$ cat src/rtl/loader_pkg.sv
// Shared definitions for the instruction-memory boot loader: frame-parser states and
// the protocol byte values.
package loader_pkg;

  typedef enum logic [2:0] {
    StIdle,
    StCmd,
    StAddrH,
    StAddrL,
    StLen,
    StData,
    StCsum,
    StResp
  } loader_state_e;

  localparam logic [7:0] SYNC_BYTE = 8'h5A;
  localparam logic [7:0] CMD_WRITE = 8'h01;
  localparam logic [7:0] CMD_RUN   = 8'h02;
  localparam logic [7:0] ACK_BYTE  = 8'hA5;
  localparam logic [7:0] NAK_BYTE  = 8'hEE;

endpackage

$ cat src/rtl/inst_mem_loader.sv
// Byte-stream boot loader: parses framed WRITE/RUN commands from UART RX, streams payload
// words into instruction memory, controls core pause/run and answers ACK/NAK on TX.
module inst_mem_loader
  import loader_pkg::*;
#(
  parameter int unsigned PC_BITWIDTH    = 16,
  parameter int unsigned TIMEOUT_CYCLES = 1000000
) (
  input  logic                   clk,
  input  logic                   reset,
  input  logic [7:0]             rx_data,
  input  logic                   rx_valid,
  output logic [7:0]             tx_data,
  output logic                   tx_valid,
  input  logic                   tx_ready,
  output logic                   inst_mem_we,
  output logic [PC_BITWIDTH-3:0] inst_mem_wr_addr,
  output logic [31:0]            inst_mem_data_in,
  output logic                   pause,
  output logic                   run_pulse,
  output logic                   busy
);

  localparam int unsigned AW   = PC_BITWIDTH - 2;
  localparam int unsigned CntW = $clog2(TIMEOUT_CYCLES + 1);
  localparam logic [CntW-1:0] CntLast = CntW'(TIMEOUT_CYCLES - 1);

  loader_state_e   state_q, state_d;
  logic            is_write_q, is_write_d;
  logic            is_run_q, is_run_d;
  logic            nak_q, nak_d;
  logic [7:0]      csum_q, csum_d;
  logic [7:0]      addr_h_q, addr_h_d;
  logic [AW-1:0]   wr_addr_q, wr_addr_d;
  logic [8:0]      words_left_q, words_left_d;
  logic [1:0]      byte_cnt_q, byte_cnt_d;
  logic [23:0]     word_q, word_d;
  logic [CntW-1:0] idle_cnt_q, idle_cnt_d;
  logic [7:0]      tx_data_q, tx_data_d;
  logic            tx_valid_q, tx_valid_d;
  logic            we_q, we_d;
  logic [AW-1:0]   mem_addr_q, mem_addr_d;
  logic [31:0]     mem_data_q, mem_data_d;
  logic            pause_q, pause_d;
  logic            run_pulse_q, run_pulse_d;

  logic [7:0]  csum_sum;
  logic        frame_ok;
  logic [13:0] word_addr_full;

  // ADDR bits [1:0] are a byte offset and are dropped.
  assign word_addr_full = {addr_h_q, rx_data[7:2]};
  assign csum_sum       = csum_q + rx_data;
  assign frame_ok       = (csum_sum == 8'h00) && !nak_q;

  always_comb begin
    state_d      = state_q;
    is_write_d   = is_write_q;
    is_run_d     = is_run_q;
    nak_d        = nak_q;
    csum_d       = csum_q;
    addr_h_d     = addr_h_q;
    wr_addr_d    = wr_addr_q;
    words_left_d = words_left_q;
    byte_cnt_d   = byte_cnt_q;
    word_d       = word_q;
    idle_cnt_d   = idle_cnt_q;
    tx_data_d    = tx_data_q;
    tx_valid_d   = tx_valid_q;
    we_d         = 1'b0;
    mem_addr_d   = mem_addr_q;
    mem_data_d   = mem_data_q;
    pause_d      = pause_q;
    run_pulse_d  = 1'b0;

    // Inter-byte timeout while a frame is being parsed; abandons silently.
    if (state_q != StIdle && state_q != StResp) begin
      if (rx_valid) begin
        idle_cnt_d = '0;
      end else if (idle_cnt_q == CntLast) begin
        idle_cnt_d = '0;
        state_d    = StIdle;
      end else begin
        idle_cnt_d = idle_cnt_q + 1'b1;
      end
    end

    unique case (state_q)
      StIdle: begin
        if (rx_valid && rx_data == SYNC_BYTE) begin
          state_d    = StCmd;
          csum_d     = '0;
          nak_d      = 1'b0;
          is_write_d = 1'b0;
          is_run_d   = 1'b0;
          byte_cnt_d = '0;
          idle_cnt_d = '0;
        end
      end
      StCmd: begin
        if (rx_valid) begin
          csum_d     = csum_sum;
          state_d    = StAddrH;
          is_write_d = (rx_data == CMD_WRITE);
          is_run_d   = (rx_data == CMD_RUN);
          if (rx_data != CMD_WRITE && rx_data != CMD_RUN) nak_d = 1'b1;
          if (rx_data == CMD_WRITE) pause_d = 1'b1;
        end
      end
      StAddrH: begin
        if (rx_valid) begin
          csum_d   = csum_sum;
          addr_h_d = rx_data;
          state_d  = StAddrL;
        end
      end
      StAddrL: begin
        if (rx_valid) begin
          csum_d    = csum_sum;
          wr_addr_d = word_addr_full[AW-1:0];
          state_d   = StLen;
        end
      end
      StLen: begin
        if (rx_valid) begin
          csum_d       = csum_sum;
          words_left_d = (rx_data == 8'h00) ? 9'd256 : {1'b0, rx_data};
          // RUN carries no payload, so a nonzero LEN is a malformed frame.
          if (is_run_q && rx_data != 8'h00) nak_d = 1'b1;
          state_d = (is_write_q && !nak_q) ? StData : StCsum;
        end
      end
      StData: begin
        if (rx_valid) begin
          csum_d     = csum_sum;
          word_d     = {word_q[15:0], rx_data};
          byte_cnt_d = byte_cnt_q + 2'd1;
          if (byte_cnt_q == 2'd3) begin
            we_d         = 1'b1;
            mem_data_d   = {word_q, rx_data};
            mem_addr_d   = wr_addr_q;
            wr_addr_d    = wr_addr_q + 1'b1;
            words_left_d = words_left_q - 9'd1;
            if (words_left_q == 9'd1) state_d = StCsum;
          end
        end
      end
      StCsum: begin
        if (rx_valid) begin
          csum_d     = csum_sum;
          state_d    = StResp;
          tx_valid_d = 1'b1;
          tx_data_d  = frame_ok ? ACK_BYTE : NAK_BYTE;
          if (frame_ok && is_run_q) begin
            pause_d     = 1'b0;
            run_pulse_d = 1'b1;
          end
        end
      end
      StResp: begin
        if (tx_ready) begin
          tx_valid_d = 1'b0;
          state_d    = StIdle;
        end
      end
      default: state_d = StIdle;
    endcase
  end

  always_ff @(posedge clk or posedge reset) begin
    if (reset) begin
      state_q      <= StIdle;
      is_write_q   <= 1'b0;
      is_run_q     <= 1'b0;
      nak_q        <= 1'b0;
      csum_q       <= '0;
      addr_h_q     <= '0;
      wr_addr_q    <= '0;
      words_left_q <= '0;
      byte_cnt_q   <= '0;
      word_q       <= '0;
      idle_cnt_q   <= '0;
      tx_data_q    <= '0;
      tx_valid_q   <= 1'b0;
      we_q         <= 1'b0;
      mem_addr_q   <= '0;
      mem_data_q   <= '0;
      pause_q      <= 1'b0;
      run_pulse_q  <= 1'b0;
    end else begin
      state_q      <= state_d;
      is_write_q   <= is_write_d;
      is_run_q     <= is_run_d;
      nak_q        <= nak_d;
      csum_q       <= csum_d;
      addr_h_q     <= addr_h_d;
      wr_addr_q    <= wr_addr_d;
      words_left_q <= words_left_d;
      byte_cnt_q   <= byte_cnt_d;
      word_q       <= word_d;
      idle_cnt_q   <= idle_cnt_d;
      tx_data_q    <= tx_data_d;
      tx_valid_q   <= tx_valid_d;
      we_q         <= we_d;
      mem_addr_q   <= mem_addr_d;
      mem_data_q   <= mem_data_d;
      pause_q      <= pause_d;
      run_pulse_q  <= run_pulse_d;
    end
  end

  assign tx_data          = tx_data_q;
  assign tx_valid         = tx_valid_q;
  assign inst_mem_we      = we_q;
  assign inst_mem_wr_addr = mem_addr_q;
  assign inst_mem_data_in = mem_data_q;
  assign pause            = pause_q;
  assign run_pulse        = run_pulse_q;
  assign busy             = (state_q != StIdle);

endmodule
$ cat config.mk
export PLATFORM = ihp-sg13g2
export DESIGN_NAME = inst_mem_loader
export DESIGN_NICKNAME = d
export VERILOG_FILES = /design/src/rtl/loader_pkg.sv /design/src/rtl/inst_mem_loader.sv
export SDC_FILE = /design/constraint.sdc
export NUM_CORES = 1
export LEC_CHECK = 0
export ABC_AREA = 0
export BUFFER_PORTS_ARGS = -buffer_cell sg13g2_buf_1
export CAP_MARGIN = 40
export CORE_MARGIN = 20
export CORE_UTILIZATION = 45
export DETAILED_ROUTE_END_ITERATION = 8
export PLACE_DENSITY = 0.68
export REMOVE_ABC_BUFFERS = 1
export SYNTH_ARGS = -nofsm -noshare
export SYNTH_HDL_FRONTEND = slang
export SYNTH_SLANG_ARGS = --single-unit
$ cat constraint.sdc
create_clock -name clk -period 6.3 [get_ports clk]
set_input_delay 0.63 -clock clk [delete_from_list [all_inputs] [get_ports clk]]
set_output_delay 0.63 -clock clk [all_outputs]
set_load 0.005 [all_outputs]
* After elaboration in Yosys (flattened, before gate mapping)
Index checks and enable logic that the tools add are counted.
** Operators by class
- Mux-type cells :: 60
- Equal/unequal tests :: 29
- Reductions and logical operators :: 34
- Add/sub/neg operators :: 5
** Operators with widths (number)
- 20-bit 2-to-1 mux :: 5
- 14-bit 2-to-1 mux :: 3
- 3-bit 2-to-1 mux :: 13
- 9-bit 2-to-1 mux :: 4
- 14-bit case mux with 2 select lines :: 1
- 2-bit != test, second input constant :: 12
- 3-bit case mux with 8 select lines :: 1
- 20-bit by 1-bit adder with 20-bit output, second input constant :: 1
- 20-bit == test, second input constant :: 1
- 1-bit 2-to-1 mux :: 19
- 9-bit case mux with 2 select lines :: 1
- 8-bit zero test :: 2
- 8-bit 2-to-1 mux :: 2
- 8-bit case mux with 2 select lines :: 1
- 3-bit AND reduction :: 5
- 14-bit by 1-bit adder with 14-bit output, second input constant :: 1
- 2-bit nonzero test :: 7
- 3-bit == test, second input constant :: 4
- 9-bit by 1-bit == test with 1-bit output, second input constant :: 1
- 9-bit by 1-bit subtractor with 9-bit output, second input constant :: 1
- 8-bit adder :: 1
- 8-bit by 1-bit == test with 1-bit output, second input constant :: 1
- 8-bit by 2-bit == test with 1-bit output, second input constant :: 1
- 8-bit by 7-bit == test with 1-bit output, second input constant :: 1
- other kinds (23) :: 39
** Storage, ports and cells
- Input bits :: 12
- Output and inout port bits :: 59
- Register bits :: 149
- Logic and storage cells :: 146

* Logic depth before layout (Yosys ltp)
Gate-level depths: netlist of run 1.
- Word-level depth :: 8
- Depth in mapped cells :: 11
- Gate-level depth less buffers :: 9

* Least setup slack after synthesis of run 1
OpenSTA, ideal clock, no wires.
- Path type :: input -> register
- Start point :: in rx_data[4]
- End point :: reg pause_q (netlist: pause)
- Setup time :: 125 ps
- Path slack :: 4438 ps
- Required time :: 6175 ps
- Arrival time :: 1736 ps
- Path buffers :: 2
- Cell stages on the path :: 10
- Path through :: buf_8 > and2_1 > buf_2 > or3_1 > o21ai_1 > or4_1 > nand4_1 > nor4_2 > or3_1 > a21oi_1
** Between the ends
- Cells in the longest elaborated chain, start to end :: 6
- Elaborated cells on any way between the ends :: 8
- Classes of those cells :: 1 x add/sub; 3 x eq/ne; 4 x reduce/logical
** Ends and longest elaborated chain
- start, declared :: line inst_mem_loader.sv:11 : input logic [7:0] rx_data,
- 8-bit adder :: line inst_mem_loader.sv:53 : assign csum_sum = csum_q + rx_data;
- 8-bit zero test :: line inst_mem_loader.sv:54 : assign frame_ok = (csum_sum == 8'h00) && !nak_q;
- 1-bit logical AND :: line inst_mem_loader.sv:54
- 1-bit logical AND :: line inst_mem_loader.sv:154 : if (frame_ok && is_run_q) begin
- 2-bit != test (no line)
- 5-bit AND reduction (no line) *
- end signal, assigned :: line inst_mem_loader.sv:207 : pause_q <= pause_d;
- end, declared :: line inst_mem_loader.sv:44 : logic pause_q, pause_d;
Every way passes the cells marked *; elsewhere a longest branch is shown, timed or not.
A chain may end at the register's enable or synchronous reset.

* Final worst setup path of run 1
- Start point :: reg state_q[0]
- End point :: reg mem_data_q[27] (netlist: inst_mem_data_in[27])
** Between the ends
- Cells in the longest elaborated chain, start to end :: 2
** Ends and longest elaborated chain
- start, declared :: line inst_mem_loader.sv:28 : loader_state_e state_q, state_d;
- start signal, assigned :: line inst_mem_loader.sv:172 : state_q <= StIdle;
- start signal, assigned :: line inst_mem_loader.sv:191 : state_q <= state_d;
- 3-bit == test :: line inst_mem_loader.sv:88 : unique case (state_q)
- 3-bit AND reduction (no line)
- end signal, assigned :: line inst_mem_loader.sv:206 : mem_data_q <= mem_data_d;
- end, declared :: line inst_mem_loader.sv:43 : logic [31:0] mem_data_q, mem_data_d;
No other way between the ends.

==> impl.org, run 1 <==
** GRT
- Via count of the first global-routing pass :: 5943
- Pin count of the biggest net entering global routing :: 17
- Overflow left after global routing :: 0
- The initial antenna violation count was 0.
- GRT Overall Usage :: 7.46%
- Global-route wire length before repair :: 39600 µm

** Critical path
- Type of element launching the critical path :: register
- CP required :: 6.55 ns
- Length in cells of the worst reg-to-reg path :: 7
- Worst setup EP type :: register
- In this run the critical register-to-register path is captured at inst_mem_data_in[27]$_DFFE_PP0P_.
- In this run the critical register-to-register path is launched from state_q[0]$_DFF_PP0_.
- FF-to-FF setup slack :: 4.28 ns
- STA puts the critical path data arrival time at 2.27 ns.
- Kind of critical path :: reg -> reg
- CP cell instances :: nor2b_1, and2_1, and2_1, buf_1, buf_1, buf_1, mux2_1
- Worst setup path startpoint :: state_q[0]$_DFF_PP0_
- Worst setup path endpoint :: inst_mem_data_in[27]$_DFFE_PP0P_
- Among the stages of the critical path, the cell type that occurs most often is buf_1.
- Slowest stage cell, crit path :: nor2b_1
- Along the worst path, the maximum fanout reaches 8.
- For this run, the slowest stage of the critical path takes 0.27 ns.

** STA
- Based on the critical path, the design can be clocked at up to 0.496 GHz.
- Final count of negative-setup-slack endpoints :: 0
- Hold is met by 0.287 ns.
- The number of max-fanout violations in the final report was 1.
- Setup total negative slack on the finished layout was measured at 0 ns.
- Pins Over Slew Limit :: 0
- Clock skew on the completed layout was measured at 0.00626 ns.
- Period minus WS final :: 2.02 ns
- Dividing the final minimum period by the clock period gives 32.0%.
- The total count of hold-check failures in the final report came to 0.
- Transition time of the tightest slew-check pin :: 0.333 ns
- Unrepaired setup endpoints after global routing :: false
- The worst pin sits at a relative slew slack of 86.7%.

** Die
- Height of the die :: 212 µm
- Starting density of the core :: 46.8%
- Width of the die :: 212 µm
- IO Pins :: 71
- Die footprint :: 45100 µm²
- Std-Cell Core Area :: 28600 µm²
- Number of tap instances :: 0
- The floorplan has 44 rows.

** Layout
- Synthesis-to-finish area growth :: 15.3%
- At the end of the flow, the number of nets in the layout was 888.
- Fillers :: 1531
- Cells with a size suffix above 1 make up 6.29% of the layout.
- Leaving out fill and tap cells, the most frequent cells in the layout are dfrbpq_1, buf_1, mux2_1.
- The repair_antennas step left the layout with diodes totalling 0.
- The library cell used most frequently in the layout, excluding fill and tap cells, is dfrbpq_1.

** CTS
- In this run, CTS created clock tree buffers numbering 49.
- The clock reaches the later pin of the worst-skew pair after 0.37 ns.
- Clock tree from TritonCTS :: built
- Root cell of the clock tree :: buf_8
- Counting every sink on the clock net gives 144.
- Clock slew seen by the registers of the worst setup and hold paths :: 0.03 ns
- In this run the deepest clock path goes through 3 buffers.
- H-tree depth :: 5
- Number of post-CTS setup repair buffers :: 0
- CTS Hold Buffers Added :: 0
- The number of gates resized after CTS was 0.

** Yosys
- Syn avg cell area :: 17.8 µm²
- Summing every instance area after synthesis gives 13400 µm².
- The synthesized design spends more area on one cell type than any other, namely dfrbpq_1.
- After synthesis, the cell types taking the most area are dfrbpq_1, mux2_1, o21ai_1.
- In the synthesized netlist, the number of instances is 751.
- Number of distinct library cells after synthesis :: 34
- Portion of the post-synthesis area used by sequential elements :: 52.7%
- Flop and latch count out of synthesis :: 144
- Share of Yosys cell area claimed by the top area cell type :: 52.7%
- Total of warnings raised by yosys :: 1

** Pwr
- The worst-case IR drop observed on VDD is 3.04 mV.
- Dividing total power by cell area gives a power density of 200 nW/µm².
- Static Leak :: 922 nW
- The design draws 0.00309 W.

** Drt
- The detailed router placed 5848 vias in this run.
- Total Routed Length :: 25000 µm
- In the routed layout, each cell is associated on average with a via count of 6.57.
- DRC marker count from the first detailed-route iteration :: 335
- Remaining number of nets flagged by the antenna check after routing :: 0
- Average routed wire per standard cell :: 28.1 µm
- Number of detailed-route iterations in the first pass :: 4
- For this run, design rule violations remaining after detail routing come to 0.

** Run status
- Failing checks :: max-fanout violations
- The run finished, with violations left.

** Placed design
- Detailed placement ended at an HPWL of 18300 µm.
- Routability-driven placement finished with a final weighted congestion of 0.513.
- In this run the tool buffered the top-level ports with 69 buffer cells.

** Hold path
- In this run the worst hold path is classified as reg -> reg.

** Run
- The tool flagged a number of max-cap violations equal to 0.
-- routing by layer --
| layer | track usage [%] | part of all wire, % | up-vias | wire (µm) |
|---|---|---|---|---|
| Metal3 | 12.0 | 45 | 172 | 11300 |
| Metal4 | 0.0590 | 3.7 | 8 | 915 |
| Metal1 | - | - | 2987 | - |
| Metal2 | 18.5 | 51 | 2681 | 12700 |
| Metal5 | 0 | 0.18 | - | 44 |
-- worst min-delay path by stage --
stage | startpoint | end | slack (ns) | cells after the start
6_report | addr_h_q[5]$_DFFE_PP0P_ | addr_h_q[5]$_DFFE_PP0P_ | 0.29 | 2
5_1_grt | words_left_q[5]$_DFFE_PP0P_ | words_left_q[5]$_DFFE_PP0P_ | 0.30 | 2
4_1_cts | words_left_q[5]$_DFFE_PP0P_ | words_left_q[5]$_DFFE_PP0P_ | 0.29 | 2
3_5_place_dp | words_left_q[5]$_DFFE_PP0P_ | words_left_q[5]$_DFFE_PP0P_ | 0.28 | 2
3_3_place_gp | words_left_q[5]$_DFFE_PP0P_ | words_left_q[5]$_DFFE_PP0P_ | 0.28 | 2
2_1_floorplan | words_left_q[5]$_DFFE_PP0P_ | words_left_q[5]$_DFFE_PP0P_ | 0.26 | 2
-- worst max-delay path: cells and delay by family, from the launching register on --
| family | cells | cell delay (ns) |
|---|---|---|
| and+or+nand+nor | 3 | 0.75 |
| muxes | 1 | 0.21 |
| buffers and inverters | 3 | 0.70 |
| DFF | 1 | 0.23 |
-- Yosys cell counts (all sizes together) --
master  count
a21oi      40
nor3       22
nor2       47
or4         3
xnor2      12
inv        34
or2         5
and2       18
a22oi      20
nand3      31
xor2        7
nand4      14
nor4       13
tielo       1
nand2b     20
or3         8
buf        67
nand3b      5
and3        7
o21ai      68
and4        6
a21o       18
mux2       79
nor2b      11
nand2      49
dfrbpq    144
a221oi      2
-- through the flow --
step           instances  utilization, %  area, µm²  setup WS [ns]
2_1_floorplan        684               -      12800           3.01
3_3_place_gp         825            48.4      13800           4.04
3_5_place_dp         825            48.4      13800           3.97
4_1_cts              890            54.0      15400           4.25
5_1_grt              890            54.0      15400           4.09
6_report             890            54.0      15400           4.28
-- report_power, final --
group | switching [W] | internal (W)
Sequential | 0.0000969 | 0.00144
Combinational | 0.000268 | 0.000179
Clock | 0.000337 | 0.000760
Total | 0.000702 | 0.00238
-- area by class of cell --
| type | instances | area [µm²] | area share [%] |
|---|---|---|---|
| inverters | 34 | 185 | 1.20 |
| multi-input cells | 505 | 5570 | 36.1 |
| repair buffers | 141 | 1020 | 6.63 |
| flip-flops and latches | 144 | 7050 | 45.7 |
| clock inverters | 16 | 87.1 | 0.565 |
| clock buffers | 49 | 1500 | 9.75 |
| tie cells | 1 | 7.26 | 0.0470 |
-- state kept, by name, indices dropped and copies added, names as in the netlist, 2 cells and up --
| signal | cells |
|---|---|
| byte_cnt_q | 2 |
| inst_mem_wr_addr | 14 |
| csum_q | 8 |
| word_q | 24 |
| addr_h_q | 8 |
| words_left_q | 9 |
| idle_cnt_q | 20 |
| state_q | 3 |
| wr_addr_q | 14 |
| tx_data | 3 |
| inst_mem_data_in | 32 |
-- cell families (layout without fill, tap and decap cells) --
kind of cell,count (synthesis),in the layout,share of synthesized area [%]
flip-flops,144,144,52.7
XOR/XNOR,19,19,2.06
buffers and inverters,101,240,5.60
other,1,1,0.0543
AND/OR/NAND/NOR,259,259,17.9
multiplexers,79,79,10.7
AO/OA/AOI/OAI,148,148,10.9
Note: power is estimated with default switching activity, not from simulation.
==> run 2, diff against run 1 <==
- ABC_AREA: 0 -> 1
- PLACE_DENSITY: 0.68 -> 0.71
- clock period: 6.3 -> 1.8 ns (I/O delays scaled with it)
==> impl.org, run 2 <==
** Pwr
- Internal power consumption :: 0.00892 W (+270%)
- The total net switching power came to 0.00254 W (+260%).
- The part of the total power dissipated in the clock network is 33.3% (-2.3 points).
- Fraction of power consumed by combinational cells :: 15.1% (+0.6 points)
- Fraction of power consumed by sequential logic :: 51.6% (+1.7 points)
- The static leakage came to 839 nW (-9.1%).
- Switching part of the total power :: 22.1% (-0.61 points)
- The cell area power density came to 764 nW/µm² (+280%).
- Worst IR drop on VDD :: 15.8 mV (+420%)

** Run status
- The final reports fail on max-fanout violations.
- The flow ran to the end, but the final reports show violations.

** STA
- Final count of negative-setup-slack endpoints :: 0 (unchanged)
- The achievable clock frequency was 0.632 GHz (+28%).
- Period minus WS final :: 1.58 ns (-0.436 ns)
- Setup repair after global routing left no endpoint under its margin.
- Transition time of the tightest slew-check pin :: 0.309 ns (-0.0241 ns)
- Final period util :: 87.9% (+56 points)
- Number of max-fanout violations in the final report :: 1 (unchanged)
- The aggregate negative setup slack is 0 ns (unchanged).
- Final Hold Vio Count :: 0 (unchanged)
- The relative max-transition margin was 87.7% (+0.96 points).
- The hold slack was 0.0803 ns (-0.206 ns).
- Pins Over Slew Limit :: 0 (unchanged)
- The post-route clock skew was 0.0127 ns (+0.00643 ns).

** CTS
- The number of gates resized after CTS was 0 (unchanged).
- The clock-pin transition on the worst setup and hold timing paths is 0.02 ns (about the same).
- Number of post-CTS setup repair buffers :: 0 (unchanged)
- Clock Path Buffers :: 3 (unchanged)
- Number of buffers added by the clock tree synthesis step :: 49 (unchanged)
- The number of clock sinks seen by CTS came to 144 (unchanged).
- The root buffer cell chosen for the clock tree is buf_8.
- Clock tree from TritonCTS :: built
- H-tree depth :: 5 (unchanged)
- Clock network latency to the later pin of the worst-skew pair :: 0.37 ns (about the same)
- CTS Hold Buffers Added :: 0 (unchanged)

** Hold path
- The worst hold path begins at rx_data[1].
- Number of instances on the worst hold path :: 3 (+1)
- In this run the worst hold path is classified as in -> reg.
- Hold endpoint :: word_q[1]$_DFFE_PP0P_

** Critical path
- The endpoint arrival time on the critical path came to 1.82 ns (-0.45 ns).
- The critical path data required time is 2.04 ns (-4.51 ns).
- Type of element launching the critical path :: register
- FF-to-FF setup slack :: 0.22 ns (-4.06 ns)
- The critical-path maximum fanout is 5 (-3).
- Kind of critical path :: reg -> reg
- The worst setup path is captured at a register.
- Startpoint of the lowest-slack register-to-register path :: idle_cnt_q[0]$_DFF_PP0_
- In this run the critical register-to-register path is captured at idle_cnt_q[17]$_DFF_PP0_.
- The logic depth of the worst register-to-register path is 14 (+7).

** GRT
- The largest net degree at the start of global routing is 17 (unchanged).
- GRT Overall Usage :: 7.35% (-0.12 points)
- The overall overflow remaining after global route came to 0 (unchanged).
- Number of antenna violations at the first check in global routing :: 0 (unchanged)
- Metal2 is the most crowded layer.
- Global routing usage on Metal2 :: 18.0% (-0.50 points)
- Via count of the first global-routing pass :: 5745 (-3.3%)
- The global-route track usage on Metal3 came to 12.0% (-0.012 points).
- Global-route wire length before repair :: 36400 µm (-7.9%)
- The fraction of Metal4 tracks used by global routing was 0.0420% (-0.017 points).

** Drt
- Remaining number of nets flagged by the antenna check after routing :: 0 (unchanged)
- The wire length after detailed routing came to 23100 µm (-7.7%).
- The routed wire length per instance was 23.3 µm (-17%).
- DRC marker count from the first detailed-route iteration :: 229 (-32%)
- The vias after detailed routing is 5764 (-1.4%).
- Via density per instance :: 5.83 (-11%)
- Residual DRC count :: 0 (unchanged)
- The number of detailed-routing iterations run before antenna repair came to 4 (unchanged).

** Yosys
- Flop and latch count out of synthesis :: 144 (unchanged)
- The most used flip-flop cell after synthesis is dfrbpq_1.
- Mapped cell area :: 12500 µm² (-6.3%)
- The number of instances in the synthesized netlist was 804 (+7.1%).
- The top cell type's share of synthesized area was 56.3% (+3.5 points).
- Synth area leaders :: dfrbpq_1, o21ai_1, nand2_1
- The sequential element share of the synthesized area came to 56.3% (+3.5 points).
- The yosys synthesis warning count is 1 (unchanged).
- Cell accounting for the most synthesized area :: dfrbpq_1
- Cell with the most instances after synthesis :: dfrbpq_1
- Ranking of synthesized cells by instance count :: dfrbpq_1, nand2_1, o21ai_1, inv_1, nor2_1
- Syn avg cell area :: 15.6 µm² (-12%)
- Number of distinct library cells after synthesis :: 33 (-2.9%)

** Layout
- Count of antenna diodes in the layout :: 0 (unchanged)
- The sequential cell area is 7050 µm² (unchanged).
- Synthesis-to-finish area growth :: 19.6%
- The number of flip-flops under the largest register name was 32 (unchanged).
- Leaving out fill and tap cells, the most frequent cell in the layout is buf_1.
- The final cell area excluding filler cells was 15000 µm² (-2.8%).
- The number of filler instances in the final layout came to 1514 (-1.1%).
- The share of final-layout standard cells stronger than drive strength 1 came to 8.90% (+2.6 points).
- Total number of nets in the final design :: 987 (+11%)
- Commonest non-fill, non-tap cells in the layout :: buf_1, dfrbpq_1, nand2_1
- The area of the multi-input gates came to 4550 µm² (-18%).

** Die
- IO Pins :: 71 (unchanged)
- The number of rows in the core area is 43 (-2.3%).
- The initial core utilization was 46.3% (-0.50 points).
- The floorplan die width was 207 µm (-2.6%).
- The total core area came to 27100 µm² (-5.3%).
- The vertical die dimension is 207 µm (-2.6%).
- The number of well taps is 0 (unchanged).
- Die footprint :: 42800 µm² (-5.1%)

** Placed design
- Number of port buffers :: 69 (unchanged)
- Detailed placement HPWL :: 17500 µm (-4.3%)
- Placed cell area :: 13400 µm² (-3.1%)
- Routability cong. :: 0.510 (-0.53%)

** Run
- Count of maximum capacitance violations :: 0 (unchanged)
==> run 2: cell count changes in the layout (fill, tap and decap cells not counted), moves of 11 or more <==
cell and change:
nand2_1 +95, mux2_1 -75, inv_1 +73, o21ai_1 +52, and2_1 -16, nand2b_1 -14, buf_1 +12, nand3_1 -12
a21o_1 -11, nor2_2 +11, nor3_1 +11
==> run 2: worst max path at each step <==
stage | from | end | slack (ns) | cells past startpoint
2_1_floorplan | state_q[2]$_DFF_PP0_ | inst_mem_data_in[31]$_DFFE_PP0P_ | -1.19 | 5
4_1_cts | idle_cnt_q[0]$_DFF_PP0_ | idle_cnt_q[17]$_DFF_PP0_ | 0.23 | 14
5_1_grt | idle_cnt_q[0]$_DFF_PP0_ | idle_cnt_q[19]$_DFF_PP0_ | 0.06 | 9
3_5_place_dp | rx_data[1] | pause$_DFFE_PP0P_ | 0.15 | 18
6_report | idle_cnt_q[0]$_DFF_PP0_ | idle_cnt_q[17]$_DFF_PP0_ | 0.22 | 14
3_3_place_gp | rx_data[1] | pause$_DFFE_PP0P_ | 0.23 | 18
==> run 2: final cells by class <==
class                   count  area share [%]
flip-flops and latches    144            47.1
multi-input cells         509            30.4
clock buffers              49            10.0
repair buffers            157            7.75
inverters                 113            4.18
clock inverters            16           0.581
tie cells                   1          0.0484
==> run 2: logic make-up after synthesis <==
logic type | count (synthesis) | synth area share, %
AND/OR/NAND/NOR | 310 | 20.5
AO/OA/AOI/OAI | 181 | 13.6
buffers and inverters | 150 | 7.35
flip-flops | 144 | 56.3
XOR/XNOR | 14 | 1.62
multiplexers | 4 | 0.579
other | 1 | 0.0579
==> run 2: metal layers <==
layer   wire length [µm]  up-vias
Metal5                 0        -
Metal4               610        0
Metal3             10600       98
Metal2             11800     2571
Metal1                 -     3095
==> run 2: power by group through the flow <==
stage | logic [W] | registers [W] | clock network, W
2_1_floorplan | 0.00123 | 0.00590 | 0
3_3_place_gp | 0.00170 | 0.00593 | 0
3_5_place_dp | 0.00173 | 0.00595 | 0
4_1_cts | 0.00175 | 0.00591 | 0.00385
5_1_grt | 0.00197 | 0.00597 | 0.00402
6_report | 0.00173 | 0.00591 | 0.00381
==> run 2: worst max-delay path, stage by stage (launching register included) <==
cell and delay (ns):
dfrbpq_1 0.22, nand2_2 0.07, nor2b_2 0.09, nand3_1 0.16, nor2_2 0.11, nand2_2 0.07
nor3_2 0.10, nand2_2 0.09, nor4_2 0.11, inv_2 0.05, nor2_2 0.06, nand3_1 0.10
nand2b_1 0.06, nand3_1 0.09, a21oi_2 0.07
==> run 2: per-stage QoR <==
step / total power [W] / worst slack, ns / instances / util, %
2_1_floorplan: 0.00713 / -1.19 / 767 / -
3_3_place_gp: 0.00762 / 0.229 / 924 / 49.5
3_5_place_dp: 0.00768 / 0.153 / 924 / 49.5
4_1_cts: 0.0115 / 0.226 / 989 / 55.4
5_1_grt: 0.0120 / 0.0559 / 989 / 55.4
6_report: 0.0115 / 0.218 / 989 / 55.4
